### src/rtl/iodelay_pkg.sv
// Shared types and helpers for the IDELAY tap sequencer.
package iodelay_pkg;

  localparam int unsigned TAP_W_DEF = 6;

  typedef enum logic [2:0] {IDLE, RST, LATCH, INC, DONE} state_e;

  // Index width for n items, at least 1 bit.
  function automatic int unsigned clog2(input int unsigned n);
    int unsigned r;
    int unsigned v;
    r = 0;
    v = (n > 0) ? n - 1 : 0;
    while (v != 0) begin
      r++;
      v = v >> 1;
    end
    return (r == 0) ? 1 : r;
  endfunction

endpackage

### src/rtl/iodelay_tap_sequencer_if.sv
// Config-side request bus and IDELAY-side strobe bus of the tap sequencer.
interface iodelay_tap_sequencer_if import iodelay_pkg::*; #(
  parameter int unsigned NCH   = 4,
  parameter int unsigned TAP_W = TAP_W_DEF
);
  localparam int unsigned AW = clog2(NCH);

  logic [NCH-1:0]       req;
  logic [NCH*TAP_W-1:0] spec_delay;
  logic [NCH-1:0]       idly_rst;
  logic [NCH-1:0]       idly_ce;
  logic                 busy;
  logic                 done;
  logic [AW-1:0]        active_ch;
  logic [NCH*TAP_W-1:0] actual_delay;

  modport master (
    output req, spec_delay,
    input  idly_rst, idly_ce, busy, done, active_ch, actual_delay
  );

  modport slave (
    input  req, spec_delay,
    output idly_rst, idly_ce, busy, done, active_ch, actual_delay
  );

endinterface

### src/rtl/rr_arbiter.sv
// Round-robin pick of the first pending channel after last_i, wrapping at NCH.
module rr_arbiter import iodelay_pkg::*; #(
  parameter int unsigned NCH = 4
) (
  input  logic [NCH-1:0]        pending_i,
  input  logic [clog2(NCH)-1:0] last_i,
  output logic [NCH-1:0]        gnt_oh_o,
  output logic [clog2(NCH)-1:0] gnt_idx_o
);
  localparam int unsigned AW = clog2(NCH);

  logic [AW-1:0] cand;
  logic          found;

  always_comb begin
    gnt_oh_o  = '0;
    gnt_idx_o = '0;
    found     = 1'b0;
    cand      = last_i;
    for (int unsigned k = 0; k < NCH; k++) begin
      cand = (cand == AW'(NCH - 1)) ? '0 : cand + AW'(1);
      if (!found && pending_i[cand]) begin
        found           = 1'b1;
        gnt_oh_o[cand]  = 1'b1;
        gnt_idx_o       = cand;
      end
    end
  end

endmodule

### src/rtl/iodelay_tap_sequencer.sv
// Serialises per-channel IDELAY reloads: reset the element, then CE-strobe it up to the
// requested tap, tracking the taps driven into every channel.
module iodelay_tap_sequencer import iodelay_pkg::*; #(
  parameter int unsigned NCH     = 4,
  parameter int unsigned TAP_W   = TAP_W_DEF,
  parameter int unsigned RST_CYC = 2
) (
  input  logic                   clk40,
  input  logic                   rst_n,
  iodelay_tap_sequencer_if.slave bus
);
  localparam int unsigned AW  = clog2(NCH);
  localparam int unsigned RCW = 4;

  state_e                    state_q, state_d;
  logic [NCH-1:0]            pend_q, pend_d;
  logic [AW-1:0]             last_q, last_d;
  logic [AW-1:0]             ach_q, ach_d;
  logic [RCW-1:0]            rcnt_q, rcnt_d;
  logic [TAP_W-1:0]          cnt_q, cnt_d;
  logic [TAP_W-1:0]          tgt_q, tgt_d;
  logic [NCH-1:0][TAP_W-1:0] act_q, act_d;
  logic [NCH-1:0]            rst_q, rst_d;
  logic [NCH-1:0]            ce_q, ce_d;
  logic                      busy_q, busy_d;
  logic                      done_q, done_d;

  logic [NCH-1:0]            gnt_oh;
  logic [AW-1:0]             gnt_idx;
  logic [NCH-1:0]            sel_oh;
  logic [NCH-1:0][TAP_W-1:0] spec_arr;
  logic [TAP_W-1:0]          spec_sel;

  assign spec_arr = bus.spec_delay;
  assign spec_sel = spec_arr[ach_q];

  rr_arbiter #(.NCH(NCH)) u_arb (
    .pending_i (pend_q),
    .last_i    (last_q),
    .gnt_oh_o  (gnt_oh),
    .gnt_idx_o (gnt_idx)
  );

  // Next state; strobes are decoded from the next state so they line up with it.
  always_comb begin
    state_d = state_q;
    pend_d  = pend_q | bus.req;
    last_d  = last_q;
    ach_d   = ach_q;
    rcnt_d  = rcnt_q;
    cnt_d   = cnt_q;
    tgt_d   = tgt_q;
    act_d   = act_q;
    sel_oh  = NCH'(1) << ach_q;
    case (state_q)
      IDLE: begin
        if (|pend_q) begin
          ach_d          = gnt_idx;
          sel_oh         = gnt_oh;
          act_d[gnt_idx] = '0;
          rcnt_d         = '0;
          state_d        = RST;
        end
      end
      RST: begin
        rcnt_d = rcnt_q + RCW'(1);
        if (rcnt_q == RCW'(RST_CYC - 1)) state_d = LATCH;
      end
      LATCH: begin
        tgt_d   = spec_sel;
        cnt_d   = '0;
        state_d = (spec_sel == '0) ? DONE : INC;
      end
      INC: begin
        cnt_d        = cnt_q + TAP_W'(1);
        act_d[ach_q] = act_q[ach_q] + TAP_W'(1);
        if (cnt_d == tgt_q) state_d = DONE;
      end
      DONE: begin
        // A request arriving in the done cycle re-queues the channel.
        pend_d  = (pend_q & ~sel_oh) | bus.req;
        last_d  = ach_q;
        state_d = IDLE;
      end
      default: state_d = IDLE;
    endcase
    rst_d  = (state_d == RST) ? sel_oh : '0;
    ce_d   = (state_d == INC) ? sel_oh : '0;
    busy_d = (state_d != IDLE);
    done_d = (state_d == DONE);
  end

  always_ff @(posedge clk40) begin
    if (!rst_n) begin
      state_q <= IDLE;
      pend_q  <= '0;
      last_q  <= AW'(NCH - 1);
      ach_q   <= '0;
      rcnt_q  <= '0;
      cnt_q   <= '0;
      tgt_q   <= '0;
      act_q   <= '0;
      rst_q   <= '0;
      ce_q    <= '0;
      busy_q  <= 1'b0;
      done_q  <= 1'b0;
    end else begin
      state_q <= state_d;
      pend_q  <= pend_d;
      last_q  <= last_d;
      ach_q   <= ach_d;
      rcnt_q  <= rcnt_d;
      cnt_q   <= cnt_d;
      tgt_q   <= tgt_d;
      act_q   <= act_d;
      rst_q   <= rst_d;
      ce_q    <= ce_d;
      busy_q  <= busy_d;
      done_q  <= done_d;
    end
  end

  assign bus.idly_rst     = rst_q;
  assign bus.idly_ce      = ce_q;
  assign bus.busy         = busy_q;
  assign bus.done         = done_q;
  assign bus.active_ch    = ach_q;
  assign bus.actual_delay = act_q;

endmodule

### src/flat_wrapper.sv
// flat-port wrapper written by rule: the top's interface ports become plain ports
module iodelay_tap_sequencer_flat import iodelay_pkg::*;
#(
  parameter int unsigned NCH     = 4,
  parameter int unsigned TAP_W   = TAP_W_DEF,
  parameter int unsigned RST_CYC = 2
)
  (clk40, rst_n, bus_req, bus_spec_delay, bus_idly_rst, bus_idly_ce, bus_busy, bus_done, bus_active_ch, bus_actual_delay);
  iodelay_tap_sequencer_if #(.NCH(NCH), .TAP_W(TAP_W)) bus_i ();
  input  logic clk40;
  input  logic rst_n;
  input wire logic [$bits(bus_i.req)-1:0] bus_req;
  input wire logic [$bits(bus_i.spec_delay)-1:0] bus_spec_delay;
  output wire logic [$bits(bus_i.idly_rst)-1:0] bus_idly_rst;
  output wire logic [$bits(bus_i.idly_ce)-1:0] bus_idly_ce;
  output wire logic [$bits(bus_i.busy)-1:0] bus_busy;
  output wire logic [$bits(bus_i.done)-1:0] bus_done;
  output wire logic [$bits(bus_i.active_ch)-1:0] bus_active_ch;
  output wire logic [$bits(bus_i.actual_delay)-1:0] bus_actual_delay;
  assign bus_i.req = bus_req;
  assign bus_i.spec_delay = bus_spec_delay;
  assign bus_idly_rst = bus_i.idly_rst;
  assign bus_idly_ce = bus_i.idly_ce;
  assign bus_busy = bus_i.busy;
  assign bus_done = bus_i.done;
  assign bus_active_ch = bus_i.active_ch;
  assign bus_actual_delay = bus_i.actual_delay;
  iodelay_tap_sequencer #(.NCH(NCH), .TAP_W(TAP_W), .RST_CYC(RST_CYC)) u_core (.clk40(clk40), .rst_n(rst_n), .bus(bus_i));
endmodule
### config.mk
export PLATFORM = asap7
export DESIGN_NAME = iodelay_tap_sequencer_flat
export DESIGN_NICKNAME = d
export VERILOG_FILES = /design/src/rtl/iodelay_pkg.sv /design/src/rtl/iodelay_tap_sequencer_if.sv /design/src/rtl/rr_arbiter.sv /design/src/rtl/iodelay_tap_sequencer.sv /design/src/flat_wrapper.sv
export SDC_FILE = /design/constraint.sdc
export NUM_CORES = 1
export LEC_CHECK = 0
export BUFFER_PORTS_ARGS = -buffer_cell BUFx4_ASAP7_75t_R
export CAP_MARGIN = 15
export CORE_ASPECT_RATIO = 1.25
export CORE_MARGIN = 3
export CORE_UTILIZATION = 62
export CORNER = BC
export CTS_BUF_LIST = BUFx16f_ASAP7_75t_R
export CTS_CLUSTER_DIAMETER = 8
export DETAILED_ROUTE_END_ITERATION = 16
export PLACE_DENSITY = 0.88
export RECOVER_POWER = 100
export SLEW_MARGIN = 30
export SYNTH_ARGS = -nofsm -noshare
export SYNTH_HDL_FRONTEND = slang
export SYNTH_SLANG_ARGS = --single-unit
### constraint.sdc
# times in ps, capacitances in fF
create_clock -name clk40 -period 585 [get_ports clk40]
set_input_delay 175.5 -clock clk40 [delete_from_list [all_inputs] [get_ports clk40]]
set_output_delay 175.5 -clock clk40 [all_outputs]
set_load 2 [all_outputs]
==> summary.txt, run 1 <==
Run status
  • Status: complete, no violations

STA
  • RSZ-0062 raised after global routing: false
  • Final setup fails: 0
  • Max-slew violation count: 0
  • Period utilization: 0.676
  • Rel. slew slack: 0.557
  • Min cycle time layout: 396 ps
  • Final worst clock skew: 4.15 ps
  • Fmax: 2.53 GHz
  • Setup WS post-layout: 189 ps
  • Setup TNS: 0 ps
  • Slew at the pin closest to its max-slew limit: 142 ps
  • Hold Vio Cnt, Final: 0

Place
  • I/O Buffers: 65
  • GP Congestion: 0.564
  • Setup WS pre-CTS: 227 ps
  • DP HPWL: 952 um
  • Placed Cells incl. Taps: 546

Worst setup path
  • Kind of critical path: reg2out
  • Worst EP required: 410 ps
  • Setup crit start kind: flop
  • Crit Path Max Fanout: 20
  • Critical-path cell list: INVx1 -> BUFx4
  • WP data arrival: 220 ps
  • Crit end category: primary output
  • Critical-path top delay cell: DFFHQNx1
  • Largest stage delay, worst path: 83 ps

Final layout
  • Fillers: 405
  • Share of cells above drive strength 1: 0.408
  • FF+latch area: 17.5 um2
  • Multi-input gate area: 30.9 um2
  • Final Non-Filler Cells: 562
  • Area Overhead vs Synth: 18.2%
  • Antenna Cells: 0
  • Final nets: 513

Synth
  • Syn Nets: 458
  • Avg Cell Area, Syn: 0.125 um2
  • Mapped cell area: 53.5 um2
  • Compound-Gate Fraction of Synth Area: 0.283
  • Cell taking the most area after synthesis: DFFHQNx1
  • Most frequent cell after synthesis: DFFHQNx1
  • Adder-cell share of the synthesized area: 0
  • Top cell type's share of synthesized area: 0.327
  • Async SR Flop Fraction: 0
  • Synth warnings: 1
  • Mapped Cells: 428
  • Largest family of logic cells by synthesized area: compound AO/OA/AOI/OAI gates
  • #FFs+latches synth: 60
  • Yosys cell types: 43
  • Synth area leaders: DFFHQNx1 33%, AND2x2 7.2%, INVx1 4.8%, NAND2x1 4.7%, NOR2x1 4.7%
  • XOR/XNOR share of the synthesized area: 0.0371
  • Top FF cell, synth: DFFHQNx1
  • Simple logic cell fraction of the synthesized area: 0.260
  • Top cells by count, synth: 60 x DFFHQNx1, 59 x INVx1, 44 x AND2x2, 29 x NAND2x1, 29 x NOR2x1
  • Seq/Total Area, Yosys: 0.327

Routing
  • Residual DRC: 0
  • 1st-iter DRT viols: 105
  • Via/cell ratio: 7.28
  • Routed vias: 4091
  • Routed Antenna Nets: 0
  • Wire per inst: 2.22 um
  • WL final: 1250 um
  • DRT Pass-1 Iters: 4

Floorplan
  • Std cell rows: 37
  • Die Y: 16.4 um
  • Initial Utilization: 0.648
  • DIE AREA: 234 um2
  • Core box area: 82.5 um2
  • Top Ports: 66
  • Die X: 14.3 um

CTS
  • Clock slew at reported path FFs: 8 ps
  • Worst skew pair latency: 38 ps
  • CTS Buffer Depth: 2
  • # clock sinks: 60
  • Cts repair resizes: 0
  • CTS Hold Bufs: 0
  • CTS tree: built
  • H-tree depth: 3
  • Postcts setup bufs: 0
  • Root cell of the clock tree: BUFx16f
  • Total CTS buffers: 9

Pwr
  • Cell Pwr Density: 7770 nW/um2
  • Maximum VDD drop: 3.77 mV
  • Pleak: 42.3 nW
  • Power consumption: 491 uW

Hold path
  • Worst Hold Class: reg2reg

Global route
  • Pin count of the biggest net entering global routing: 50
  • First-pass GRT wire length: 1890 um
  • Gr ovfl total: 0
  • Gr usage total: 0.0625
  • Number of global-route vias before repair: 3775

Run
  • Max-cap violations: 0
[logic make-up (layout without fill, tap and decap cells)]
kind of cell | after synthesis | after routing
AOI/OAI and AO/OA | 120 | 120
xor gates and xnor gates | 12 | 12
and+or+nand+nor | 154 | 154
DFF | 60 | 60
buffers and inverters | 82 | 142
[final cells by class]
type / count / share of cell area
sequential: 60 / 0.277
multi-input combinational: 286 / 0.489
timing repair buffer: 66 / 0.106
tap: 74 / 0.0342
clock buffer: 9 / 0.0457
clock inverter: 7 / 0.00692
inverter: 60 / 0.0415
[path summary, 6_finish.rpt]
path,from,end,slack [ps],cells past startpoint
min reg2reg,u_core.tgt_q[5],u_core.tgt_q[5],43,1
max reg2reg,u_core.bus.active_ch[0],u_core.bus.actual_delay[22],279,6
max,u_core.bus.active_ch[0],bus_active_ch[0],189,2
min,u_core.tgt_q[5],u_core.tgt_q[5],43,1
[sequential cells by signal, indices dropped and copies added (netlist names)]
signal and cells:
u_core.state_q 3, u_core.tgt_q 6, u_core.last_q 2, u_core.bus.active_ch 2
u_core.bus.busy 1, u_core.pend_q 4, u_core.bus.idly_ce 4, u_core.bus.idly_rst 4
u_core.cnt_q 6, u_core.rcnt_q 4, u_core.bus.actual_delay 24
[stage by stage]
stage | hold WS (ps) | utilization | area (um2)
floorplan | 40.3 | - | 53.5
global placement | 42.1 | 0.727 | 60.0
detailed placement | 42.3 | 0.727 | 60.0
CTS | 43.1 | 0.767 | 63.3
global route | 44.9 | 0.765 | 63.2
finish | 43.4 | 0.765 | 63.2
[layer usage]
metal | routed length (um) | vias to the layer above | track usage | share of wire
M7 | 0 | - | 0 | 0
M2 | 386 | 2189 | 0.115 | 0.31
M3 | 605 | 274 | 0.126 | 0.49
M1 | - | 1575 | - | -
M6 | 0 | 0 | 0 | 0
M5 | 110 | 0 | 0.0374 | 0.088
M4 | 143 | 53 | 0.0272 | 0.11
[layout by cell type (no fill, tap or decap), types with 5 or more instances in the layout]
master | netlist | routed
AND2x2 | 44 | 45
AND3x1 | 20 | 20
AO211x2 | 10 | 10
AO21x1 | 23 | 23
AO32x1 | 16 | 16
AOI21x1 | 6 | 6
BUFx16f | 0 | 9
BUFx4 | 0 | 64
DFFHQNx1 | 60 | 60
INVx1 | 59 | 60
INVx2 | 1 | 5
NAND2x1 | 29 | 30
NOR2x1 | 29 | 29
OA211x2 | 18 | 18
OA21x2 | 21 | 21
OAI22x1 | 6 | 6
OR3x1 | 14 | 14
[report_power, final]
| part | switching (mW) | leakage (nW) | total, mW | internal, mW |
|---|---|---|---|---|
| logic | 0.0501 | 29.4 | 0.0960 | 0.0459 |
| clock network | 0.0763 | 3.20 | 0.220 | 0.143 |
| registers | 0.00973 | 9.74 | 0.175 | 0.166 |
| total | 0.136 | 42.3 | 0.491 | 0.355 |
[worst max-delay path, delay by kind of cell (launching register included)]
| kind | cells | cell delay (ps) |
|---|---|---|
| flip-flops | 1 | 83 |
| buffers and inverters | 2 | 99 |
(Power assumes the default switching activity.)
==> inputs of run 2 (changes only) <==
--- a/config.mk
+++ b/config.mk
@@ -5,16 +5,17 @@
 export SDC_FILE = /design/constraint.sdc
 export NUM_CORES = 1
 export LEC_CHECK = 0
+export ABC_AREA = 1
 export BUFFER_PORTS_ARGS = -buffer_cell BUFx4_ASAP7_75t_R
 export CAP_MARGIN = 15
 export CORE_ASPECT_RATIO = 1.25
 export CORE_MARGIN = 3
-export CORE_UTILIZATION = 62
+export CORE_UTILIZATION = 52
 export CORNER = BC
 export CTS_BUF_LIST = BUFx16f_ASAP7_75t_R
 export CTS_CLUSTER_DIAMETER = 8
 export DETAILED_ROUTE_END_ITERATION = 16
-export PLACE_DENSITY = 0.88
+export PLACE_DENSITY = 0.79
 export RECOVER_POWER = 100
 export SLEW_MARGIN = 30
 export SYNTH_ARGS = -nofsm -noshare
==> constraint.sdc (replaced) <==
# times in ps, capacitances in fF
create_clock -name clk40 -period 340 [get_ports clk40]
set_input_delay 102 -clock clk40 [delete_from_list [all_inputs] [get_ports clk40]]
set_output_delay 102 -clock clk40 [all_outputs]
set_load 2 [all_outputs]
==> summary.txt, run 2 <==
STA
  • Setup TNS: 0 ps
  • Period utilization: 0.879
  • Rel. slew slack: 0.692
  • Min cycle time layout: 299 ps
  • Fmax: 3.35 GHz
  • Max-slew violation count: 0
  • Final worst clock skew: 3.03 ps
  • RSZ-0062 raised after global routing: false
  • Hold Vio Cnt, Final: 0
  • Slew at the pin closest to its max-slew limit: 98.7 ps
  • Final setup fails: 0

Worst setup path
  • Cells on worst reg2reg path: 11
  • FF-to-FF End: u_core.bus.actual_delay[18]
  • Crit end category: flop
  • Worst setup endpoint: u_core.bus.actual_delay[18]
  • Reg2Reg Setup Slack: 41 ps
  • Worst EP required: 364 ps
  • Setup crit start kind: flop
  • WP data arrival: 322 ps
  • Reg2reg start: u_core.last_q[1]
  • CP startpoint: u_core.last_q[1]
  • Crit Path Max Fanout: 10
  • Kind of critical path: reg2reg

CTS
  • # clock sinks: 60
  • CTS Buffer Depth: 2
  • Total CTS buffers: 9
  • CTS Hold Bufs: 0
  • Clock slew at reported path FFs: 8 ps
  • Cts repair resizes: 0
  • Postcts setup bufs: 0
  • H-tree depth: 3
  • Root cell of the clock tree: BUFx16f
  • Worst skew pair latency: 37 ps
  • CTS tree: built

Final layout
  • Multi-input gate area: 33.3 um2
  • Fillers: 537
  • Commonest non-fill, non-tap cell in the layout: NAND2x1
  • Area Overhead vs Synth: 17.9%
  • Final nets: 550
  • Largest register FFs: 24
  • Most frequent cells in the layout: 76 x NAND2x1, 69 x INVx1, 65 x BUFx4
  • FF+latch area: 17.5 um2
  • Antenna Cells: 0
  • Share of cells above drive strength 1: 0.278
  • Final Non-Filler Cells: 609

Global route
  • Pin count of the biggest net entering global routing: 28
  • Gr ovfl total: 0
  • Gr usage total: 0.0575
  • First-pass GRT wire length: 1970 um
  • Number of global-route vias before repair: 3788

Floorplan
  • Core box area: 105 um2
  • Std cell rows: 42
  • Top Ports: 66
  • Die Y: 17.7 um
  • DIE AREA: 272 um2
  • Die X: 15.4 um
  • Initial Utilization: 0.541

Synth
  • Top cells by count, synth: 73 x NAND2x1, 66 x INVx1, 60 x DFFHQNx1, 40 x AOI21x1, 39 x NOR2x1
  • Largest family of logic cells by synthesized area: simple AND/OR/NAND/NOR gates
  • XOR/XNOR share of the synthesized area: 0.0338
  • Syn Nets: 493
  • Mapped cell area: 56.9 um2
  • #FFs+latches synth: 60
  • Top FF cell, synth: DFFHQNx1
  • Mapped Cells: 463
  • Compound-Gate Fraction of Synth Area: 0.249
  • Avg Cell Area, Syn: 0.123 um2
  • Seq/Total Area, Yosys: 0.307
  • Cell taking the most area after synthesis: DFFHQNx1
  • Yosys cell types: 33
  • Most frequent cell after synthesis: NAND2x1
  • Synth area leaders: DFFHQNx1 31%, NAND2x1 11%, AOI21x1 8.2%, NOR2x1 6.0%, INVx1 5.1%
  • Async SR Flop Fraction: 0
  • Synth warnings: 1
  • Simple logic cell fraction of the synthesized area: 0.310
  • Adder-cell share of the synthesized area: 0
  • Top cell type's share of synthesized area: 0.307

Run status
  • Status: complete, no violations

Hold path
  • Worst Hold Class: reg2reg

Routing
  • Via/cell ratio: 6.58
  • DRT Pass-1 Iters: 4
  • Routed M2 length: 404 um
  • 1st-iter DRT viols: 103
  • Wire per inst: 2.09 um
  • Routed Antenna Nets: 0
  • WL final: 1280 um
  • Residual DRC: 0
  • Routed vias: 4008
  • Routed wl M4: 116 um
  • M3 routed WL: 663 um

Pwr
  • Maximum VDD drop: 5.97 mV
  • Pleak: 44.3 nW
  • Cell Pwr Density: 14500 nW/um2

Place
  • DP HPWL: 1030 um
  • I/O Buffers: 65
  • GP Congestion: 0.548
  • Placed Cells incl. Taps: 593

Run
  • Max-cap violations: 0
run 2: cell types whose count changed in the layout (fill, tap and decap cells not counted), moves of 11 or more:
| cell | change |
|---|---|
| NAND2x1 | +46 |
| AOI21x1 | +34 |
| NOR2x1 | +14 |
| AO21x1 | -15 |
| OAI21x1 | +20 |
| AND2x2 | -28 |
| AO32x1 | -15 |
| OR3x1 | -14 |
| AO22x1 | +11 |
run 2: how the worst min path moves through the flow:
stage | startpoint | to | slack (ps) | depth (start not counted)
6_report | u_core.tgt_q[1] | u_core.tgt_q[1] | 46 | 2
5_1_grt | u_core.tgt_q[1] | u_core.tgt_q[1] | 47 | 2
4_1_cts | u_core.tgt_q[1] | u_core.tgt_q[1] | 46 | 2
3_5_place_dp | u_core.tgt_q[1] | u_core.tgt_q[1] | 45 | 2
3_3_place_gp | u_core.tgt_q[1] | u_core.tgt_q[1] | 46 | 2
2_1_floorplan | u_core.tgt_q[1] | u_core.tgt_q[1] | 44 | 2
run 2: metal layers:
layer,global-route usage,share of wire,vias up
M7,0,0,-
M6,0,0,0
M5,0.0268,0.071,2
M4,0.0282,0.091,89
M3,0.121,0.52,193
M2,0.103,0.32,2119
M1,-,-,1605
run 2: area by class of cell:
type / instances / share of cell area
clock inverter: 6 / 0.00521
tap: 84 / 0.0365
inverter: 74 / 0.0506
sequential: 60 / 0.261
multi-input combinational: 307 / 0.497
clock buffer: 10 / 0.0478
timing repair buffer: 68 / 0.103
run 2: where the power goes:
part | total, mW | switching, mW | internal, mW
Sequential | 0.320 | 0.0215 | 0.298
Clock | 0.403 | 0.131 | 0.271
Combinational | 0.248 | 0.156 | 0.0927
Total | 0.971 | 0.308 | 0.662
run 2: metrics by stage:
stage | util | worst slack, ps | instance area [um2] | hold slack (ps) | power (mW)
after global placement | 0.608 | 75.5 | 64.0 | 45.6 | 0.580
after detailed placement | 0.608 | 72.9 | 64.0 | 45.4 | 0.581
after floorplan | - | 113 | 56.9 | 44.2 | 0.547
after global routing | 0.637 | 31.8 | 67.1 | 46.8 | 0.995
final | 0.637 | 41.2 | 67.1 | 45.7 | 0.971
after CTS | 0.642 | 69.9 | 67.6 | 45.9 | 0.981
run 2: worst max-delay path, stage by stage (launching register included):
cell and delay [ps]:
DFFHQNx1 74, BUFx2 33, NAND3x2 10, NAND2x2 10, NOR2x1 19, NAND2x1 28
NOR3x1 21, INVx2 9, NAND2x1 19, AOI21x1 34, NAND2x1 13, AOI21x1 10
run 2: kinds of logic after synthesis:
| family | count (synthesis) |
|---|---|
| and+or+nand+nor | 176 |
| buffers and inverters | 96 |
| xor gates and xnor gates | 12 |
| AOI/OAI and AO/OA | 119 |
| DFF | 60 |
